### src/rtl/rdcla_pkg.sv
// rdcla_pkg: shared widths, adder latency and issue FSM states for the rdcla adder and its controller
package rdcla_pkg;
  localparam int RDCLA_DATA_W  = 32;
  localparam int RDCLA_LATENCY = 5;
  typedef enum logic [1:0] {IDLE, WAIT, RESP} issue_state_t;
endpackage

### src/rtl/rdcla_issue_ctrl.sv
// rdcla_issue_ctrl: accepts add requests, holds operands on the pipelined rdcla for LATENCY+1
// edges, then captures sum/cout and returns them with the request tag over a valid/ready channel.
module rdcla_issue_ctrl
  import rdcla_pkg::*;
#(
  parameter int DATA_W  = RDCLA_DATA_W,
  parameter int LATENCY = RDCLA_LATENCY,
  parameter int TAG_W   = 4
) (
  input  logic              clk,
  input  logic              rst_n,
  input  logic              req_valid,
  output logic              req_ready,
  input  logic [DATA_W-1:0] req_a,
  input  logic [DATA_W-1:0] req_b,
  input  logic              req_cin,
  input  logic [TAG_W-1:0]  req_tag,
  output logic [DATA_W-1:0] add_a,
  output logic [DATA_W-1:0] add_b,
  output logic              add_cin,
  input  logic [DATA_W-1:0] add_sum,
  input  logic              add_cout,
  output logic              rsp_valid,
  input  logic              rsp_ready,
  output logic [DATA_W-1:0] rsp_sum,
  output logic              rsp_cout,
  output logic [TAG_W-1:0]  rsp_tag,
  output logic              busy,
  output logic [15:0]       ops_done
);
  issue_state_t state, state_nxt;
  logic [3:0] cnt;
  logic [TAG_W-1:0] tag;
  logic accept, drain, handoff;
  assign req_ready = rst_n & ((state == IDLE) | ((state == RESP) & rsp_ready));
  assign accept    = req_valid & req_ready;
  assign drain     = (state == WAIT) & (cnt == 4'd0);
  assign handoff   = (state == RESP) & rsp_ready;
  assign rsp_valid = state == RESP;
  assign busy      = state != IDLE;
  always_comb begin
    state_nxt = state;
    state_nxt = accept ? WAIT : drain ? RESP : handoff ? IDLE : state;
  end
  always_ff @(posedge clk or negedge rst_n) begin
    if (!rst_n) begin
      state    <= IDLE;
      cnt      <= '0;
      tag      <= '0;
      add_a    <= '0;
      add_b    <= '0;
      add_cin  <= 1'b0;
      rsp_sum  <= '0;
      rsp_cout <= 1'b0;
      rsp_tag  <= '0;
      ops_done <= '0;
    end else begin
      state <= state_nxt;
      // Operands move only on accept so the adder's combinational a^b never glitches mid-operation.
      if (accept) begin
        add_a   <= req_a;
        add_b   <= req_b;
        add_cin <= req_cin;
        tag     <= req_tag;
        cnt     <= 4'(LATENCY);
      end else if (state == WAIT) begin
        cnt <= cnt - 4'd1;
      end
      if (drain) begin
        rsp_sum  <= add_sum;
        rsp_cout <= add_cout;
        rsp_tag  <= tag;
      end
      if (handoff) ops_done <= ops_done + 16'd1;
    end
  end
endmodule

### config.mk
export PLATFORM = asap7
export DESIGN_NAME = rdcla_issue_ctrl
export DESIGN_NICKNAME = d
export VERILOG_FILES = /design/src/rtl/rdcla_pkg.sv /design/src/rtl/rdcla_issue_ctrl.sv
export SDC_FILE = /design/constraint.sdc
export NUM_CORES = 1
export LEC_CHECK = 0
export BUFFER_PORTS_ARGS = -buffer_cell BUFx3_ASAP7_75t_R
export CORE_MARGIN = 0.5
export CORE_UTILIZATION = 40
export CORNER = BC
export CTS_BUF_LIST = BUFx8_ASAP7_75t_R
export DETAILED_ROUTE_END_ITERATION = 7
export GPL_TIMING_DRIVEN = 1
export PLACE_DENSITY = 0.67
export SLEW_MARGIN = 0
export SYNTH_ARGS = -nofsm -noshare
export SYNTH_HDL_FRONTEND = slang
export SYNTH_SLANG_ARGS = --single-unit
export TNS_END_PERCENT = 20
### constraint.sdc
# times in ps, capacitances in fF
create_clock -name clk -period 253 [get_ports clk]
set_input_delay 25.3 -clock clk [delete_from_list [all_inputs] [get_ports clk]]
set_output_delay 25.3 -clock clk [all_outputs]
set_load 2 [all_outputs]
==> reports/results.ini, run 1 <==
[synth]
synth-seq-area-share_pct=58.95
synth.cell_area_sq_um=82.30
synthMostInstantiatedCell=DFFASRHQNx1
syn_inst=548
synth_largest_area_cell=DFFASRHQNx1
ys_top_cells_by_count=128 x DFFASRHQNx1, 124 x INVx1, 74 x AO21x1, 74 x NOR2x1, 35 x NAND2x1
synth_flop_cell=DFFASRHQNx1
synth_top_area_share_pct=58.95
synth.distinct_cells=24
ys_warn_count=1
synthArstFlopShare_pct=100.0
synthTopCellsByArea=DFFASRHQNx1 59%, AO21x1 7.9%, NOR2x1 7.9%, INVx1 6.6%, OA21x2 4.1%
yosys_register_bits=128
syn_area_per_cell_sq_um=0.1502

[power]
power_leakage_nw=59.35
powerDensity_nw_per_um2=33750
p_int_mw=2.751
netSwitchingFraction_pct=33.03
peakVddDrop_v=0.008005
power.switching_mw=1.357
finalPower_mw=4.109
pwr-share-clk_pct=16.6
combPwrFrac_pct=44.3
power_frac_seq_pct=39.1

[placed_design]
place_congestion=0.5564
hpwl_mm=1.180
placed_cell_area_sq_um=109.5
port_buffers=226

[sta]
layout_worst_path_cycle_share_pct=88.73
rsz0062_at_grt=false
relSlewSlack_pct=30.21
min_period_ps=224.5
maxSlewViolCount=0
max_freq_ghz=4.455
finalClockSkew_ps=2.762
finalSetupTns_ps=0
finalHoldViolCount=0
final-setup-viol-count=0
worst_hold_slack_ps=1.826
max_slew.worst_pin.slew_ps=223.3

[floorplan]
die_h_um=15.34
ios=227
initial_core_util_pct=41.12
design.core.area_sq_um=200.2
rows=52
die_area_sq_um=235.4
die_x_um=15.34

[status]
status=completed

[detailed_routing]
vias=6237
remaining_drc_errors=0
finalWirelength_mm=1.695
drtIter0Drc=161
ant_nets=0
firstDrtPassIters=3
wl_per_cell_um=1.504
routed_via_density=5.534

[layout]
layout.nets=1118
n_antenna_cell=0
areaGrowthSynthToFinish_pct=47.90
post-route-util_pct=60.82
drive_gt1_share_pct=41.74
design_area_sq_um=121.7

[job]
max_cap_violations=0

[global_routing]
grt_pass1_vias=6089
grt_pass1_wl_mm=2.695
grt_max_degree=129
grt_use_total_pct=8.919
gr-total-overflow=0

[critical_path]
path_cells=INVx1 > OR5x2 > BUFx6f > NAND2x1 > OA21x2
max_stage_delay_ps=61
critPathLaunchType=register
worst_path_max_delay_cell=DFFASRHQNx1
crit_buf_inv=2
crit_arrival_ps=256
end_kind=register
crit_fanout=56
path_delay_family=flip-flops
critPathKind=reg2reg
required_ps=284

[cts]
clkLatencyLatePin_ps=47
cts_buffer_depth=2
clockRootBuffer=BUFx8
cts_sinks=128
path_clk_slew_ps=12
cts_resized=0
cts_tree=done
cts_buffers=17
htree_levels=4

[worst_hold_path]
min_path_type=in2reg

-- final timing paths --
check	from	cells past startpoint	slack [ps]	to
max in group asynchronous	rst_n	2	177	add_b[19]$_DFFE_PN0P_
worst min register to register	rsp_tag[0]$_DFFE_PN0P_	1	40	rsp_tag[0]$_DFFE_PN0P_
worst max-delay path	state[1]$_DFFE_PN0P_	5	29	rsp_sum[23]$_DFFE_PN0P_
min in group asynchronous	rst_n	2	3	ops_done[11]$_DFFE_PN0P_
worst max register to register	state[1]$_DFFE_PN0P_	5	29	rsp_sum[23]$_DFFE_PN0P_
worst min-delay path	req_a[19]	3	2	add_a[19]$_DFFE_PN0P_
-- repair_timing --
| action | in CTS | in global routing |
|---|---|---|
| hold buffers | 102 | 6 |
| endpoints found under the hold margin | 102 | 6 |
| setup buffers | 0 | 0 |
-- per-layer routing --
| metal | wire (um) | up-vias | GRT usage, % |
|---|---|---|---|
| M7 | 0 | - | 0 |
| M6 | 0 | 0 | 0 |
| M5 | 108 | 0 | 3.661 |
| M4 | 174 | 148 | 3.377 |
| M3 | 812 | 376 | 17.76 |
| M2 | 599 | 3264 | 19.22 |
| M1 | - | 2449 | - |
-- flip-flops by register name, summed over array words and instances, names as in the netlist --
name      cells
add_a        32
add_b        32
add_cin       1
cnt           4
rsp_cout      1
state         2
rsp_tag       4
rsp_sum      32
ops_done     16
tag           4
-- worst min-delay path, delay by kind of cell --
kind / cells / cell delay, ps
buf+inv: 2 / 22
compound gates: 1 / 14
-- final cells by class --
class / count / area, sq um
Timing Repair Buffer: 346 / 29.22
Sequential cell: 128 / 48.52
Multi-Input combinational cell: 267 / 25.60
Tap cell: 104 / 3.033
Tie cell: 128 / 5.599
Inverter: 124 / 5.424
Fill cell: 1037 / 78.43
Clock inverter: 8 / 0.4811
Clock buffer: 22 / 3.849
-- metrics by stage --
stage	setup slack, ps	std cells
after global routing	27.89	1127
final	28.51	1127
after detailed placement	36.42	989
after global placement	39.43	989
after CTS	32.66	1121
after floorplan	60.25	675
-- cells in the final DEF (no fill, tap or decap), types with 3 or more instances in the layout --
| master | n |
|---|---|
| NOR2x1 | 74 |
| OR3x1 | 3 |
| AND4x1 | 6 |
| OR4x1 | 3 |
| BUFx2 | 108 |
| AO21x1 | 74 |
| TIEHIx1 | 128 |
| BUFx3 | 229 |
| BUFx6f | 9 |
| INVx1 | 127 |
| AND3x1 | 3 |
| XNOR2x1 | 4 |
| OR5x1 | 3 |
| AND2x2 | 4 |
| XNOR2x2 | 11 |
| INVx2 | 3 |
| BUFx8 | 22 |
| DFFASRHQNx1 | 128 |
| OA21x2 | 33 |
| NAND2x1 | 35 |
| AOI21x1 | 6 |
-- power groups by stage --
stage | clock, mW | sequential [mW] | combinational, mW
global route | 0.713 | 1.63 | 1.90
finish | 0.681 | 1.61 | 1.82
detailed placement | 0 | 1.62 | 1.79
floorplan | 0 | 1.58 | 1.15
CTS | 0.692 | 1.61 | 1.83
global placement | 0 | 1.62 | 1.77
-- cells by family after synthesis --
logic type,count (synthesis),synth area share [%]
AND/OR/NAND/NOR,136,14.79
XOR/XNOR,15,2.994
other,1,0.05314
flip-flops,128,58.95
AO/OA/AOI/OAI,116,13.23
buffers and inverters,152,9.973
No activity file was read; power rests on OpenSTA's default activity.
==> run 2: changes to the inputs <==
--- a/config.mk
+++ b/config.mk
@@ -11,7 +11,7 @@
 export CORNER = BC
 export CTS_BUF_LIST = BUFx8_ASAP7_75t_R
 export DETAILED_ROUTE_END_ITERATION = 7
-export GPL_TIMING_DRIVEN = 1
+export GPL_TIMING_DRIVEN = 0
 export PLACE_DENSITY = 0.67
 export SLEW_MARGIN = 0
 export SYNTH_ARGS = -nofsm -noshare
==> reports/results.ini, run 2 (synthesis gave the netlist of run 1 again) <==
[detailed_routing]
m3_length_um=912  ; was 812 um
wl_per_cell_um=1.555  ; was 1.504 um
drtIter0Drc=143  ; was 161
remaining_drc_errors=0  ; unchanged
firstDrtPassIters=4  ; was 3
vias=6635  ; was 6,237
wl_m4_um=184  ; was 174 um
m2_length_um=648  ; was 599 um
finalWirelength_mm=1.850  ; was 1.695 mm
routed_via_density=5.576  ; was 5.534
ant_nets=0  ; unchanged

[sta]
worst_hold_slack_ps=0.1203  ; was 1.826 ps
maxSlewViolCount=0  ; unchanged
layout_worst_path_cycle_share_pct=81.87  ; was 88.73%
finalHoldViolCount=0  ; unchanged
max_slew.worst_pin.slew_ps=98.20  ; was 223.3 ps
relSlewSlack_pct=69.31  ; was 30.21%
max_freq_ghz=4.828  ; was 4.455 GHz
rsz0062_at_grt=false  ; unchanged
final-setup-viol-count=0  ; unchanged
finalClockSkew_ps=4.295  ; was 2.762 ps
layout_setup_ws_ps=45.86  ; was 28.51 ps
min_period_ps=207.1  ; was 224.5 ps

[floorplan]
die_area_sq_um=235.4  ; unchanged
design.core.area_sq_um=200.2  ; unchanged
rows=52  ; unchanged
ios=227  ; unchanged
initial_core_util_pct=41.12  ; unchanged
die_h_um=15.34  ; unchanged
die_x_um=15.34  ; unchanged

[global_routing]
grt_use_total_pct=9.448  ; was 8.919%
gr-total-overflow=0  ; unchanged
grt_pass1_wl_mm=2.824  ; was 2.695 mm
grt_max_degree=60  ; was 129
grt_pass1_vias=6259  ; was 6,089

[cts]
path_clk_slew_ps=14  ; was 12 ps
clkLatencyLatePin_ps=48  ; was 47 ps
clockRootBuffer=BUFx8  ; unchanged
cts_tree=done  ; unchanged
cts_buffer_depth=2  ; unchanged
cts_sinks=128  ; unchanged
cts_buffers=17  ; unchanged
htree_levels=4  ; unchanged

[layout]
regArea_sq_um=48.52  ; unchanged
fin_cells=1190  ; was 1,127
layout_common_cells=235 x BUFx3, 160 x BUFx2, 128 x DFFASRHQNx1, 128 x TIEHIx1, 125 x INVx1  ; was 229 x BUFx3, 128 x DFFASRHQNx1, 128 x TIEHIx1
areaGrowthSynthToFinish_pct=53.91  ; was 47.90%
layout.nets=1179  ; was 1,118
layout_commonest_cell=BUFx3  ; unchanged
multi_input_area_sq_um=25.53  ; was 25.60 sq um
final.fill_count=1068  ; was 1,037
drive_gt1_share_pct=45.21  ; was 41.74%
top_regs=add_a x32, add_b x32, rsp_sum x32  ; unchanged
n_antenna_cell=0  ; unchanged

[critical_path]
critPathKind=reg2reg  ; unchanged
end_kind=register  ; unchanged
critPathLaunchType=register  ; unchanged
crit_arrival_ps=239  ; was 256 ps
crit_fanout=10  ; was 56
required_ps=285  ; was 284 ps

[power]
powerDensity_nw_per_um2=32830  ; was 33,750 nW/um^2
power_frac_seq_pct=38.3  ; was 39.1%
combPwrFrac_pct=45.2  ; was 44.3%
power.switching_mw=1.416  ; was 1.357 mW
power_leakage_nw=63.01  ; was 59.35 nW
pwr-share-clk_pct=16.5  ; was 16.6%
peakVddDrop_v=0.008231  ; was 0.008005 V
p_int_mw=2.743  ; was 2.751 mW
finalPower_mw=4.159  ; was 4.109 mW
netSwitchingFraction_pct=34.04  ; was 33.03%

[job]
max_cap_violations=0  ; unchanged

[placed_design]
post-place-cells=1007  ; was 989
place_congestion=0.5588  ; was 0.5564
place_ws_ps=25.83  ; was 36.42 ps
port_buffers=226  ; unchanged
hpwl_mm=1.262  ; was 1.180 mm

[worst_hold_path]
min_path_type=in2async  ; was in2reg

[status]
status=completed  ; unchanged

==> run 2: changes by cell type in the layout (fill, tap and decap cells not counted), moves of 4 or more <==
cell    previous run  this run
BUFx4f             0         4
INVx5              0         5
BUFx2            108       160
BUFx3            229       235
==> run 2: per-layer routing <==
layer	up-vias	share of wire (%)	global-route usage, %
M3	427	49	18.69
M7	-	0	0
M4	155	9.9	3.377
M2	3480	35	20.47
M1	2573	-	-
M6	0	0	0
M5	0	5.7	4.121
==> run 2: area by class of cell <==
class	count	share of cell area, %
sequential	128	38.31
timing repair buffer	379	24.80
multi-input combinational	267	20.15
tie	128	4.420
inverter	124	4.282
clock buffer	19	2.624
tap	104	2.394
buffer	28	2.198
clock inverter	13	0.8172
==> run 2: per-stage QoR <==
stage | TNS (ps) | util (%) | instance area (sq um)
floorplan | 0 | - | 87.86
global placement | -4738 | 55.29 | 110.7
detailed placement | 0 | 55.61 | 111.3
CTS | 0 | 61.87 | 123.8
global route | 0 | 63.29 | 126.7
finish | 0 | 63.29 | 126.7
==> run 2: worst max-delay path: stages (launching register included) <==
cell and delay, ps:
DFFASRHQNx1 56, OA211x2 37, BUFx3 14, AND2x2 15
BUFx6f 15, BUFx6f 18, BUFx6f 18, AOI21x1 11
==> run 2: power by group through the flow <==
| stage | logic, mW | clock network [mW] | registers [mW] |
|---|---|---|---|
| final | 1.88 | 0.686 | 1.59 |
| after global routing | 1.96 | 0.718 | 1.62 |
| after CTS | 1.87 | 0.693 | 1.59 |
| after detailed placement | 1.83 | 0 | 1.61 |
| after global placement | 1.82 | 0 | 1.61 |
| after floorplan | 1.15 | 0 | 1.58 |
==> run 2: path summary, 6_finish.rpt <==
| check | from | end | slack (ps) | cells after the start |
|---|---|---|---|---|
| setup / recovery | state[0]$_DFFE_PN0P_ | cnt[3]$_DFFE_PN0P_ | 46 | 7 |
| hold / removal | rst_n | ops_done[10]$_DFFE_PN0P_ | 0.1 | 3 |
| setup reg to reg | state[0]$_DFFE_PN0P_ | cnt[3]$_DFFE_PN0P_ | 46 | 7 |
| hold reg to reg | rsp_tag[1]$_DFFE_PN0P_ | rsp_tag[1]$_DFFE_PN0P_ | 40 | 1 |
| max in group asynchronous | rst_n | add_a[14]$_DFFE_PN0P_ | 211 | 3 |
| min in group clk | req_b[16] | add_b[16]$_DFFE_PN0P_ | 2 | 3 |
==> run 2: repair_timing <==
item,CTS,global route
endpoints found under the hold margin,113,39
resized for setup,0,0
hold buffers,112,39
setup buffers,0,0
==> run 3: changes to the inputs <==
==> constraint.sdc (replaced) <==
# times in ps, capacitances in fF
create_clock -name clk -period 210 [get_ports clk]
set_input_delay 21 -clock clk [delete_from_list [all_inputs] [get_ports clk]]
set_output_delay 21 -clock clk [all_outputs]
set_load 2 [all_outputs]
==> reports/results.ini, run 3 (synthesis gave the netlist of run 1 again) <==
[layout]
layout_commonest_cell=BUFx3  ; unchanged
layout_common_cells=237 x BUFx3, 216 x BUFx2, 128 x DFFASRHQNx1, 128 x TIEHIx1, 125 x INVx1  ; was 235 x BUFx3, 160 x BUFx2, 128 x DFFASRHQNx1, 128 x TIEHIx1, 125 x INVx1
layout.nets=1237  ; was 1,179
n_antenna_cell=0  ; unchanged
post-route-util_pct=65.41  ; was 63.29%
top_regs=add_a x32, add_b x32, rsp_sum x32  ; unchanged
areaGrowthSynthToFinish_pct=59.08  ; was 53.91%
drive_gt1_share_pct=47.99  ; was 45.21%

[floorplan]
die_h_um=15.34  ; unchanged
initial_core_util_pct=41.12  ; unchanged
rows=52  ; unchanged
design.core.area_sq_um=200.2  ; unchanged
die_area_sq_um=235.4  ; unchanged
ios=227  ; unchanged
die_x_um=15.34  ; unchanged

[placed_design]
hpwl_mm=1.262  ; unchanged
place_congestion=0.5588  ; unchanged
port_buffers=226  ; unchanged

[critical_path]
r2r-start=ops_done[0]$_DFFE_PN0P_  ; was state[0]$_DFFE_PN0P_
r2r-end=ops_done[8]$_DFFE_PN0P_  ; was cnt[3]$_DFFE_PN0P_
end_kind=register  ; unchanged
critPathLaunchType=register  ; unchanged
critPathKind=reg2reg  ; unchanged
crit_fanout=10  ; unchanged
ff2ff_path_depth=5  ; was 7
required_ps=248  ; was 285 ps
ff2ff_setup_slack_ps=5  ; was 46 ps
crit_arrival_ps=243  ; was 239 ps

[cts]
cts_buffers=17  ; unchanged
cts_sinks=128  ; unchanged
clkLatencyLatePin_ps=49  ; was 48 ps
clockRootBuffer=BUFx8  ; unchanged
cts_tree=done  ; unchanged
path_clk_slew_ps=14  ; about the same
cts_buffer_depth=2  ; unchanged
htree_levels=4  ; unchanged

[detailed_routing]
finalWirelength_mm=1.864  ; was 1.850 mm
routed_via_density=5.459  ; was 5.576
m3_length_um=930  ; was 912 um
ant_nets=0  ; unchanged
firstDrtPassIters=3  ; was 4
remaining_drc_errors=0  ; unchanged
wl_per_cell_um=1.494  ; was 1.555 um
drtIter0Drc=161  ; was 143
wl_m4_um=178  ; was 184 um
m2_length_um=647  ; was 648 um
vias=6813  ; was 6,635

[worst_hold_path]
min_path_type=in2reg  ; was in2async
hold_path_end=add_b[1]$_DFFE_PN0P_
min_from=req_b[1]
hold_path_depth=4

[sta]
max_slew.worst_pin.slew_ps=91.22  ; was 98.20 ps
rsz0062_at_grt=false  ; unchanged
min_period_ps=204.8  ; was 207.1 ps
finalHoldViolCount=0  ; unchanged
maxSlewViolCount=0  ; unchanged
max_freq_ghz=4.883  ; was 4.828 GHz
finalClockSkew_ps=5.446  ; was 4.295 ps
final-setup-viol-count=0  ; unchanged
layout_worst_path_cycle_share_pct=97.53  ; was 81.87%
relSlewSlack_pct=71.49  ; was 69.31%

[power]
finalPower_mw=5.047  ; was 4.159 mW
peakVddDrop_v=0.01025  ; was 0.008231 V
powerDensity_nw_per_um2=38550  ; was 32,830 nW/um^2
power_leakage_nw=65.57  ; was 63.01 nW

[global_routing]
grtUsagem2_pct=21.23  ; was 20.47%
grt_use_total_pct=9.999  ; was 9.448%
top_usage_layer=M2  ; unchanged
gr-total-overflow=0  ; unchanged
grt_util_m4_pct=3.411  ; was 3.377%
grt_pass1_vias=6702  ; was 6,259
grt_pass1_wl_mm=3.002  ; was 2.824 mm
grt_max_degree=60  ; unchanged
use_m3_pct=20.55  ; was 18.69%

[status]
status=completed  ; unchanged

[job]
max_cap_violations=0  ; unchanged

==> run 3: cell count changes in the layout (fill, tap and decap cells not counted), sizes merged <==
cell  before  now
BUF      426  484
==> run 3: area by class of cell <==
class                      instances  area [sq um]
timing repair buffer             437         35.68
tap                              104         3.033
buffer                            28         2.785
tie                              128         5.599
sequential                       128         48.52
multi-input combinational        267         25.53
clock buffer                      19         3.324
clock inverter                    13         1.035
fill                            1039         69.23
inverter                         124         5.424
==> run 3: layer usage <==
| metal | vias to the layer above | part of all wire (%) |
|---|---|---|
| M5 | 0 | 5.8 |
| M1 | 2689 | - |
| M3 | 409 | 50 |
| M6 | 0 | 0 |
| M7 | - | 0 |
| M2 | 3564 | 35 |
| M4 | 151 | 9.5 |
==> run 3: timing repair <==
| item | 4_1_cts | 5_1_grt |
|---|---|---|
| endpoints found under the hold margin | 118 | 0 |
| endpoints found under the setup margin | 0 | 26 |
| resized for setup | 0 | 0 |
| hold buffers | 207 | 0 |
| setup buffers | 0 | 2 |
==> run 3: stage by stage <==
stage	hold WS [ps]	setup WS (ps)	cells	instance area (sq um)	TNS, ps
2_1_floorplan	4.097	17.25	675	87.86	0
3_5_place_dp	25.08	-12.87	1007	111.3	-569.0
6_report	5.655	5.194	1248	130.9	0
5_1_grt	4.350	1.582	1248	130.9	0
3_3_place_gp	34.87	-108.1	1005	110.7	-7636
4_1_cts	6.823	1.833	1246	130.8	0
==> run 3: where the power goes <==
part           total [mW]  switching (mW)  internal (mW)
Combinational        2.31           0.984           1.32
Clock               0.826           0.386          0.440
Sequential           1.92           0.345           1.57
Total                5.05            1.72           3.33
==> run 3: worst max path at each step <==
stage	from	to	cells past startpoint
2_1_floorplan	ops_done[0]$_DFFE_PN0P_	ops_done[8]$_DFFE_PN0P_	5
3_3_place_gp	rst_n	add_a[7]$_DFFE_PN0P_	8
3_5_place_dp	rst_n	add_a[8]$_DFFE_PN0P_	9
4_1_cts	state[0]$_DFFE_PN0P_	add_a[8]$_DFFE_PN0P_	7
5_1_grt	state[1]$_DFFE_PN0P_	rsp_sum[4]$_DFFE_PN0P_	7
6_report	ops_done[0]$_DFFE_PN0P_	ops_done[8]$_DFFE_PN0P_	5
==> run 3: worst max-delay path: stages (launching register included) <==
cell and delay (ps):
DFFASRHQNx1 53, OR5x1 36, OR5x1 39, BUFx6f 19
OR3x1 22, XNOR2x2 21
